### src/rtl/ras_ckpt_if.sv
// Bundle of RAS control, checkpoint/restore requests and prediction outputs
// shared between the fetch-1 branch logic (master) and the stack (slave).
interface ras_ckpt_if #(
   parameter int ADDR_W = 64,
   parameter int NCKPT  = 4
);
   localparam int IW = (NCKPT > 1) ? $clog2(NCKPT) : 1;

   logic [1:0]        ras_ctl_i;
   logic [ADDR_W-1:0] push_pc_i;
   logic              ckpt_we_i;
   logic [IW-1:0]     ckpt_id_i;
   logic              restore_i;
   logic [IW-1:0]     restore_id_i;
   logic [ADDR_W-1:0] top_o;
   logic              empty_o;
   logic              full_o;
   logic              overflow_o;
   logic              underflow_o;

   modport master (
      output ras_ctl_i, push_pc_i, ckpt_we_i, ckpt_id_i, restore_i, restore_id_i,
      input  top_o, empty_o, full_o, overflow_o, underflow_o
   );

   modport slave (
      input  ras_ctl_i, push_pc_i, ckpt_we_i, ckpt_id_i, restore_i, restore_id_i,
      output top_o, empty_o, full_o, overflow_o, underflow_o
   );
endinterface

### src/rtl/ras_ckpt.sv
// Return-address stack with per-branch checkpoints of {tos, count, top}.
// A restore repairs pointer, count and the single top entry; deeper entries
// that were clobbered by wrong-path pushes are deliberately left as they are.
module ras_ckpt #(
   parameter int ADDR_W = 64,
   parameter int DEPTH  = 8,
   parameter int NCKPT  = 4
) (
   input logic        clk_i,
   input logic        rst_n_i,
   ras_ckpt_if.slave  bus
);
   localparam int PW = $clog2(DEPTH);
   localparam int CW = PW + 1;
   localparam int IW = (NCKPT > 1) ? $clog2(NCKPT) : 1;
   localparam logic [CW-1:0] FULL_CNT = CW'(DEPTH);

   logic [ADDR_W-1:0] stack [DEPTH];
   logic [PW-1:0]     tos;
   logic [CW-1:0]     cnt;
   logic [PW-1:0]     ck_tos [NCKPT];
   logic [CW-1:0]     ck_cnt [NCKPT];
   logic [ADDR_W-1:0] ck_top [NCKPT];
   logic              overflow_q;
   logic              underflow_q;

   logic [ADDR_W-1:0] ret;
   logic [PW-1:0]     tos_nx;
   logic [CW-1:0]     cnt_nx;
   logic              wr_en;
   logic [PW-1:0]     wr_idx;
   logic [ADDR_W-1:0] wr_data;
   logic              ck_wr;
   logic [ADDR_W-1:0] top_nx;
   logic              overflow_nx;
   logic              underflow_nx;

   assign ret = bus.push_pc_i + ADDR_W'(4);

   // Work out the post-edge state; restore overrides every other request.
   always_comb begin
      tos_nx       = tos;
      cnt_nx       = cnt;
      wr_en        = 1'b0;
      wr_idx       = tos;
      wr_data      = ret;
      ck_wr        = 1'b0;
      overflow_nx  = 1'b0;
      underflow_nx = 1'b0;
      if (bus.restore_i) begin
         tos_nx  = ck_tos[bus.restore_id_i];
         cnt_nx  = ck_cnt[bus.restore_id_i];
         wr_en   = 1'b1;
         wr_idx  = ck_tos[bus.restore_id_i];
         wr_data = ck_top[bus.restore_id_i];
      end else begin
         ck_wr = bus.ckpt_we_i;
         case (bus.ras_ctl_i)
            2'b01: begin
               tos_nx      = tos + PW'(1);
               wr_en       = 1'b1;
               wr_idx      = tos + PW'(1);
               cnt_nx      = (cnt == FULL_CNT) ? cnt : cnt + CW'(1);
               overflow_nx = (cnt == FULL_CNT);
            end
            2'b10: begin
               if (cnt != '0) begin
                  tos_nx = tos - PW'(1);
                  cnt_nx = cnt - CW'(1);
               end else begin
                  underflow_nx = 1'b1;
               end
            end
            2'b11: begin
               wr_en  = 1'b1;
               wr_idx = tos;
               cnt_nx = (cnt == '0) ? CW'(1) : cnt;
            end
            default: ;
         endcase
      end
      top_nx = (wr_en && (wr_idx == tos_nx)) ? wr_data : stack[tos_nx];
   end

   // Stack storage, pointer, count and event pulses.
   always_ff @(posedge clk_i or negedge rst_n_i) begin
      if (!rst_n_i) begin
         for (int i = 0; i < DEPTH; i++) stack[i] <= '0;
         tos         <= '0;
         cnt         <= '0;
         overflow_q  <= 1'b0;
         underflow_q <= 1'b0;
      end else begin
         if (wr_en) stack[wr_idx] <= wr_data;
         tos         <= tos_nx;
         cnt         <= cnt_nx;
         overflow_q  <= overflow_nx;
         underflow_q <= underflow_nx;
      end
   end

   // Checkpoint slots capture the state as it will be after this edge.
   always_ff @(posedge clk_i or negedge rst_n_i) begin
      if (!rst_n_i) begin
         for (int i = 0; i < NCKPT; i++) begin
            ck_tos[i] <= '0;
            ck_cnt[i] <= '0;
            ck_top[i] <= '0;
         end
      end else if (ck_wr) begin
         ck_tos[bus.ckpt_id_i] <= tos_nx;
         ck_cnt[bus.ckpt_id_i] <= cnt_nx;
         ck_top[bus.ckpt_id_i] <= top_nx;
      end
   end

   assign bus.top_o       = (cnt == '0) ? '0 : stack[tos];
   assign bus.empty_o     = (cnt == '0);
   assign bus.full_o      = (cnt == FULL_CNT);
   assign bus.overflow_o  = overflow_q;
   assign bus.underflow_o = underflow_q;
endmodule

### src/flat_wrapper.sv
// flat-port wrapper written by rule: the top's interface ports become plain ports
module ras_ckpt_flat 
#(
   parameter int ADDR_W = 64,
   parameter int DEPTH  = 8,
   parameter int NCKPT  = 4
)
  (clk_i, rst_n_i, bus_ras_ctl_i, bus_push_pc_i, bus_ckpt_we_i, bus_ckpt_id_i, bus_restore_i, bus_restore_id_i, bus_top_o, bus_empty_o, bus_full_o, bus_overflow_o, bus_underflow_o);
  ras_ckpt_if #(.ADDR_W(ADDR_W), .NCKPT(NCKPT)) bus_i ();
  input logic clk_i;
  input logic rst_n_i;
  input wire logic [$bits(bus_i.ras_ctl_i)-1:0] bus_ras_ctl_i;
  input wire logic [$bits(bus_i.push_pc_i)-1:0] bus_push_pc_i;
  input wire logic [$bits(bus_i.ckpt_we_i)-1:0] bus_ckpt_we_i;
  input wire logic [$bits(bus_i.ckpt_id_i)-1:0] bus_ckpt_id_i;
  input wire logic [$bits(bus_i.restore_i)-1:0] bus_restore_i;
  input wire logic [$bits(bus_i.restore_id_i)-1:0] bus_restore_id_i;
  output wire logic [$bits(bus_i.top_o)-1:0] bus_top_o;
  output wire logic [$bits(bus_i.empty_o)-1:0] bus_empty_o;
  output wire logic [$bits(bus_i.full_o)-1:0] bus_full_o;
  output wire logic [$bits(bus_i.overflow_o)-1:0] bus_overflow_o;
  output wire logic [$bits(bus_i.underflow_o)-1:0] bus_underflow_o;
  assign bus_i.ras_ctl_i = bus_ras_ctl_i;
  assign bus_i.push_pc_i = bus_push_pc_i;
  assign bus_i.ckpt_we_i = bus_ckpt_we_i;
  assign bus_i.ckpt_id_i = bus_ckpt_id_i;
  assign bus_i.restore_i = bus_restore_i;
  assign bus_i.restore_id_i = bus_restore_id_i;
  assign bus_top_o = bus_i.top_o;
  assign bus_empty_o = bus_i.empty_o;
  assign bus_full_o = bus_i.full_o;
  assign bus_overflow_o = bus_i.overflow_o;
  assign bus_underflow_o = bus_i.underflow_o;
  ras_ckpt #(.ADDR_W(ADDR_W), .DEPTH(DEPTH), .NCKPT(NCKPT)) u_core (.clk_i(clk_i), .rst_n_i(rst_n_i), .bus(bus_i));
endmodule
### config.mk
export PLATFORM = asap7
export DESIGN_NAME = ras_ckpt_flat
export DESIGN_NICKNAME = d
export VERILOG_FILES = /design/src/rtl/ras_ckpt_if.sv /design/src/rtl/ras_ckpt.sv /design/src/flat_wrapper.sv
export SDC_FILE = /design/constraint.sdc
export NUM_CORES = 2
export LEC_CHECK = 0
export BUFFER_PORTS_ARGS = -buffer_cell BUFx2_ASAP7_75t_R
export CORE_MARGIN = 0.5
export CORE_UTILIZATION = 60
export CORNER = BC
export DETAILED_ROUTE_END_ITERATION = 12
export PLACE_DENSITY = 0.79
export SYNTH_ARGS = -nofsm -noshare
export SYNTH_HDL_FRONTEND = slang
export SYNTH_SLANG_ARGS = --single-unit
export TNS_END_PERCENT = 50
### constraint.sdc
# times in ps, capacitances in fF
create_clock -name clk_i -period 1050 [get_ports clk_i]
set_input_delay 262.5 -clock clk_i [delete_from_list [all_inputs] [get_ports clk_i]]
set_output_delay 262.5 -clock clk_i [all_outputs]
set_load 2 [all_outputs]
==> results.py <==
metrics = {
    "power_and_ir_drop": {
        "p_leak_nw": 402,
        "power.density_nw_per_um2": 7080,
        "peakVddDrop_v": 0.00274,
        "p_total_mw": 5.61,
    },
    "floorplanning": {
        "initial_core_util_pct": 60.6,
        "die_x_um": 36.4,
        "die_h_um": 36.4,
        "rows": 130,
        "pin_count": 142,
        "die_area_um2": 1320,
        "core_area_um2": 1240,
    },
    "worst_setup_path": {
        "arrival_ps": 476,
        "r2r_end": "u_core.stack[24]$_DFFE_PN0P_",
        "crit_required_ps": 788,
        "r2r_cells": 9,
        "cp-start-kind": "flop",
        "worstSetupEndpointType": "output pin",
        "ff2ff_setup_slack_ps": 400,
        "path_class": "reg2out",
        "rr_startpoint": "u_core.tos[1]$_DFF_PN0_",
        "critical_path.max_fanout": 60,
    },
    "min_path": {
        "worstHoldStart": "u_core.ck_top[130]$_DFFE_PN0P_",
        "hold_end": "u_core.ck_top[130]$_DFFE_PN0P_",
        "hp-class": "reg2reg",
        "whs_path_depth": 1,
    },
    "synthesis": {
        "syn_inst": 5548,
        "synth_top_area_cell": "DFFASRHQNx1",
        "yosys.area_share.simple_pct": 23.6,
        "yosysSeqAreaShare_pct": 40.6,
        "synthAdderAreaFrac_pct": 0,
        "ys_warn_count": 1,
        "synth_comb_area_leader": "compound AO/OA/AOI/OAI gates",
        "syn_area_per_cell_um2": 0.135,
        "synth-compound-area-share_pct": 26.9,
        "yosys-top-cells-area": "DFFASRHQNx1, NAND2x1, OA211x2",
        "synth_area_um2": 751,
        "synth_top_area_share_pct": 40.6,
        "yosys.cell_types.count": 39,
        "synth-xor-area-share_pct": 1.05,
        "synth_seq_cells": 805,
    },
    "global_routing": {
        "grt_first_pass_wirelength_um": 29800,
        "grt_start_max_net_pins": 127,
        "overflow": 0,
        "grtUsageTotal_pct": 18.3,
        "grt_pass1_vias": 49400,
    },
    "layout": {
        "fin_nets": 6146,
        "diodes": 0,
        "area_growth_pct": 5.67,
        "final_cells": 6431,
        "drive_gt1_share_pct": 28.5,
        "fin_area_um2": 793,
    },
    "clock_tree": {
        "ctsHoldBuffers": 0,
        "cts_buffers": 43,
        "clk_pin_slew_ps": 14,
        "cts-resized-gates": 0,
        "cts.path.max_buffers": 3,
        "cts_setup_buffers": 0,
        "h-tree-depth": 2,
        "numClockSinks": 805,
        "clock_latency_ps": 81,
        "tritoncts": "done",
        "cts-root-buf": "BUFx8",
    },
    "route": {
        "viasPerCell": 9.04,
        "wl_m3_um": 9960,
        "via_count": 58100,
        "detail-route-antenna-nets": 0,
        "post_drt_wl_per_cell_um": 3.19,
        "drt-pass1-iter-count": 5,
        "wl_m4_um": 3980,
        "drtIter0Drc": 2046,
        "drc": 0,
        "wl_m2_um": 6050,
        "routed_wl_um": 20500,
    },
    "sta": {
        "tightest_slew_ps": 355,
        "finClkSkew_ps": 10.7,
        "drv_slew": 84,
        "setup_viol": 0,
        "fin_crit_ps": 738,
        "period_share_pct": 70.3,
        "fin_ws_ps": 312,
        "clock.fmax_mhz": 1350,
        "hold_violations": 0,
        "tns_ps": 0,
        "max_slew_margin_pct": -10.8,
        "rsz0062_at_grt": "false",
    },
    "placement": {
        "postPlaceCellArea_um2": 775,
        "dp_hpwl_um": 11500,
        "io_buffers": 141,
        "dpl.cell_count": 6350,
        "place.gp.congestion": 0.603,
        "place_ws_ps": 270,
    },
    "run": {
        "maxCapViolations": 0,
    },
    "run_status": {
        "failed_checks": "slew limit",
        "status": "finished with violations",
    },
}
[kinds of logic (layout without fill, tap and decap cells)]
group,after synthesis,in the layout
other,1,805
buffers and inverters,960,713
AND/OR/NAND/NOR,1970,1970
AO/OA/AOI/OAI,1763,1763
flip-flops,805,805
XOR/XNOR,49,49
[worst max path at each step]
stage | from | endpoint | slack, ps | cells after the start
floorplan | bus_push_pc_i[5] | u_core.ck_top[231]$_DFFE_PN0P_ | 528 | 9
global route | u_core.tos[1]$_DFF_PN0_ | bus_top_o[16] | 305 | 6
CTS | u_core.tos[1]$_DFF_PN0_ | bus_top_o[40] | 331 | 6
finish | u_core.tos[1]$_DFF_PN0_ | bus_top_o[16] | 312 | 6
detailed placement | bus_restore_id_i[0] | u_core.stack[66]$_DFFE_PN0P_ | 270 | 11
global placement | bus_restore_id_i[0] | u_core.stack[64]$_DFFE_PN0P_ | 272 | 11
[placed cells by master, fill, tap and decap left out, types with 6 or more instances in the layout]
master,synthesis,routed
BUFx6f,1,21
INVx1,422,419
AND4x1,269,269
OA31x2,32,32
AOI211x1,73,73
AND2x2,403,403
AND3x1,112,108
AO21x1,510,509
XNOR2x2,8,8
OAI21x1,6,6
OR3x1,195,184
BUFx3,7,45
OR2x2,15,15
OA211x2,439,439
AO211x2,22,22
BUFx8,0,12
OA33x2,7,7
OA21x2,416,416
AO31x2,38,38
BUFx16f,0,43
DFFASRHQNx1,805,805
INVx5,0,6
AOI21x1,114,114
AND5x1,26,26
TIEHIx1,1,805
INVx3,0,8
NAND2x1,787,787
NOR2x1,156,155
AO221x1,70,70
AO22x1,12,12
BUFx2,526,146
OR3x4,0,6
XOR2x2,41,41
AOI22x1,19,19
[through the flow]
step                util, %  hold WS (ps)
finish                 64.0          38.5
floorplan                 -          36.8
detailed placement     62.5          38.1
global placement       62.5          38.0
global route           64.0          38.6
CTS                    63.9          38.3
[registers in the layout, summed over array words and instances, names as in the netlist]
name	cells
u_core.stack	512
u_core.ck_top	256
u_core.ck_cnt	16
u_core.ck_tos	12
u_core.cnt	4
u_core.tos	3
u_core.bus.overflow_o	1
u_core.bus.underflow_o	1
[Yosys cell counts (all sizes together)]
cell type	n
DFFASRHQN	805
NAND2	787
BUF	535
AO21	510
OA211	439
INV	425
OA21	416
AND2	403
AND4	269
OR3	195
NOR2	156
AOI21	114
AND3	112
AOI211	73
AO221	70
XOR2	41
AO31	38
OA31	32
AND5	26
AO211	22
AOI22	19
OR2	16
AO22	12
XNOR2	8
OA33	7
OAI21	6
AO32	3
NAND3	3
AO33	2
OR4	2
OR5	1
TIEHI	1
[final cells by class]
class | instances | area (um2)
well taps | 326 | 9.51
fillers | 6463 | 446
inverters | 425 | 18.7
clock buffers | 64 | 16.5
clock inverters | 14 | 1.21
repair buffers | 210 | 18.5
tie cells | 805 | 35.2
multi-input cells | 3782 | 388
flip-flops and latches | 805 | 305
[where the power goes]
part | switching, mW | total [mW] | internal [mW]
Sequential | 0.421 | 2.23 | 1.81
Clock | 0.423 | 0.869 | 0.446
Combinational | 1.20 | 2.51 | 1.31
[worst max-delay path, cell delays in order, from the launching register on]
cell and delay, ps:
DFFASRHQNx1 89, INVx2 91, BUFx3 63, OA211x2 45, OR3x1 21, AND3x1 15
BUFx2 17
[layer usage]
metal	part of all wire, %	vias to the layer above	global-route usage [%]
M1	-	19500	-
M2	29	31900	44.0
M3	48	6230	37.3
M4	19	491	5.65
M5	2.6	16	2.89
M6	0.078	2	0.00477
M7	0.054	-	0.0882
Note: power is estimated with default switching activity, not from simulation.
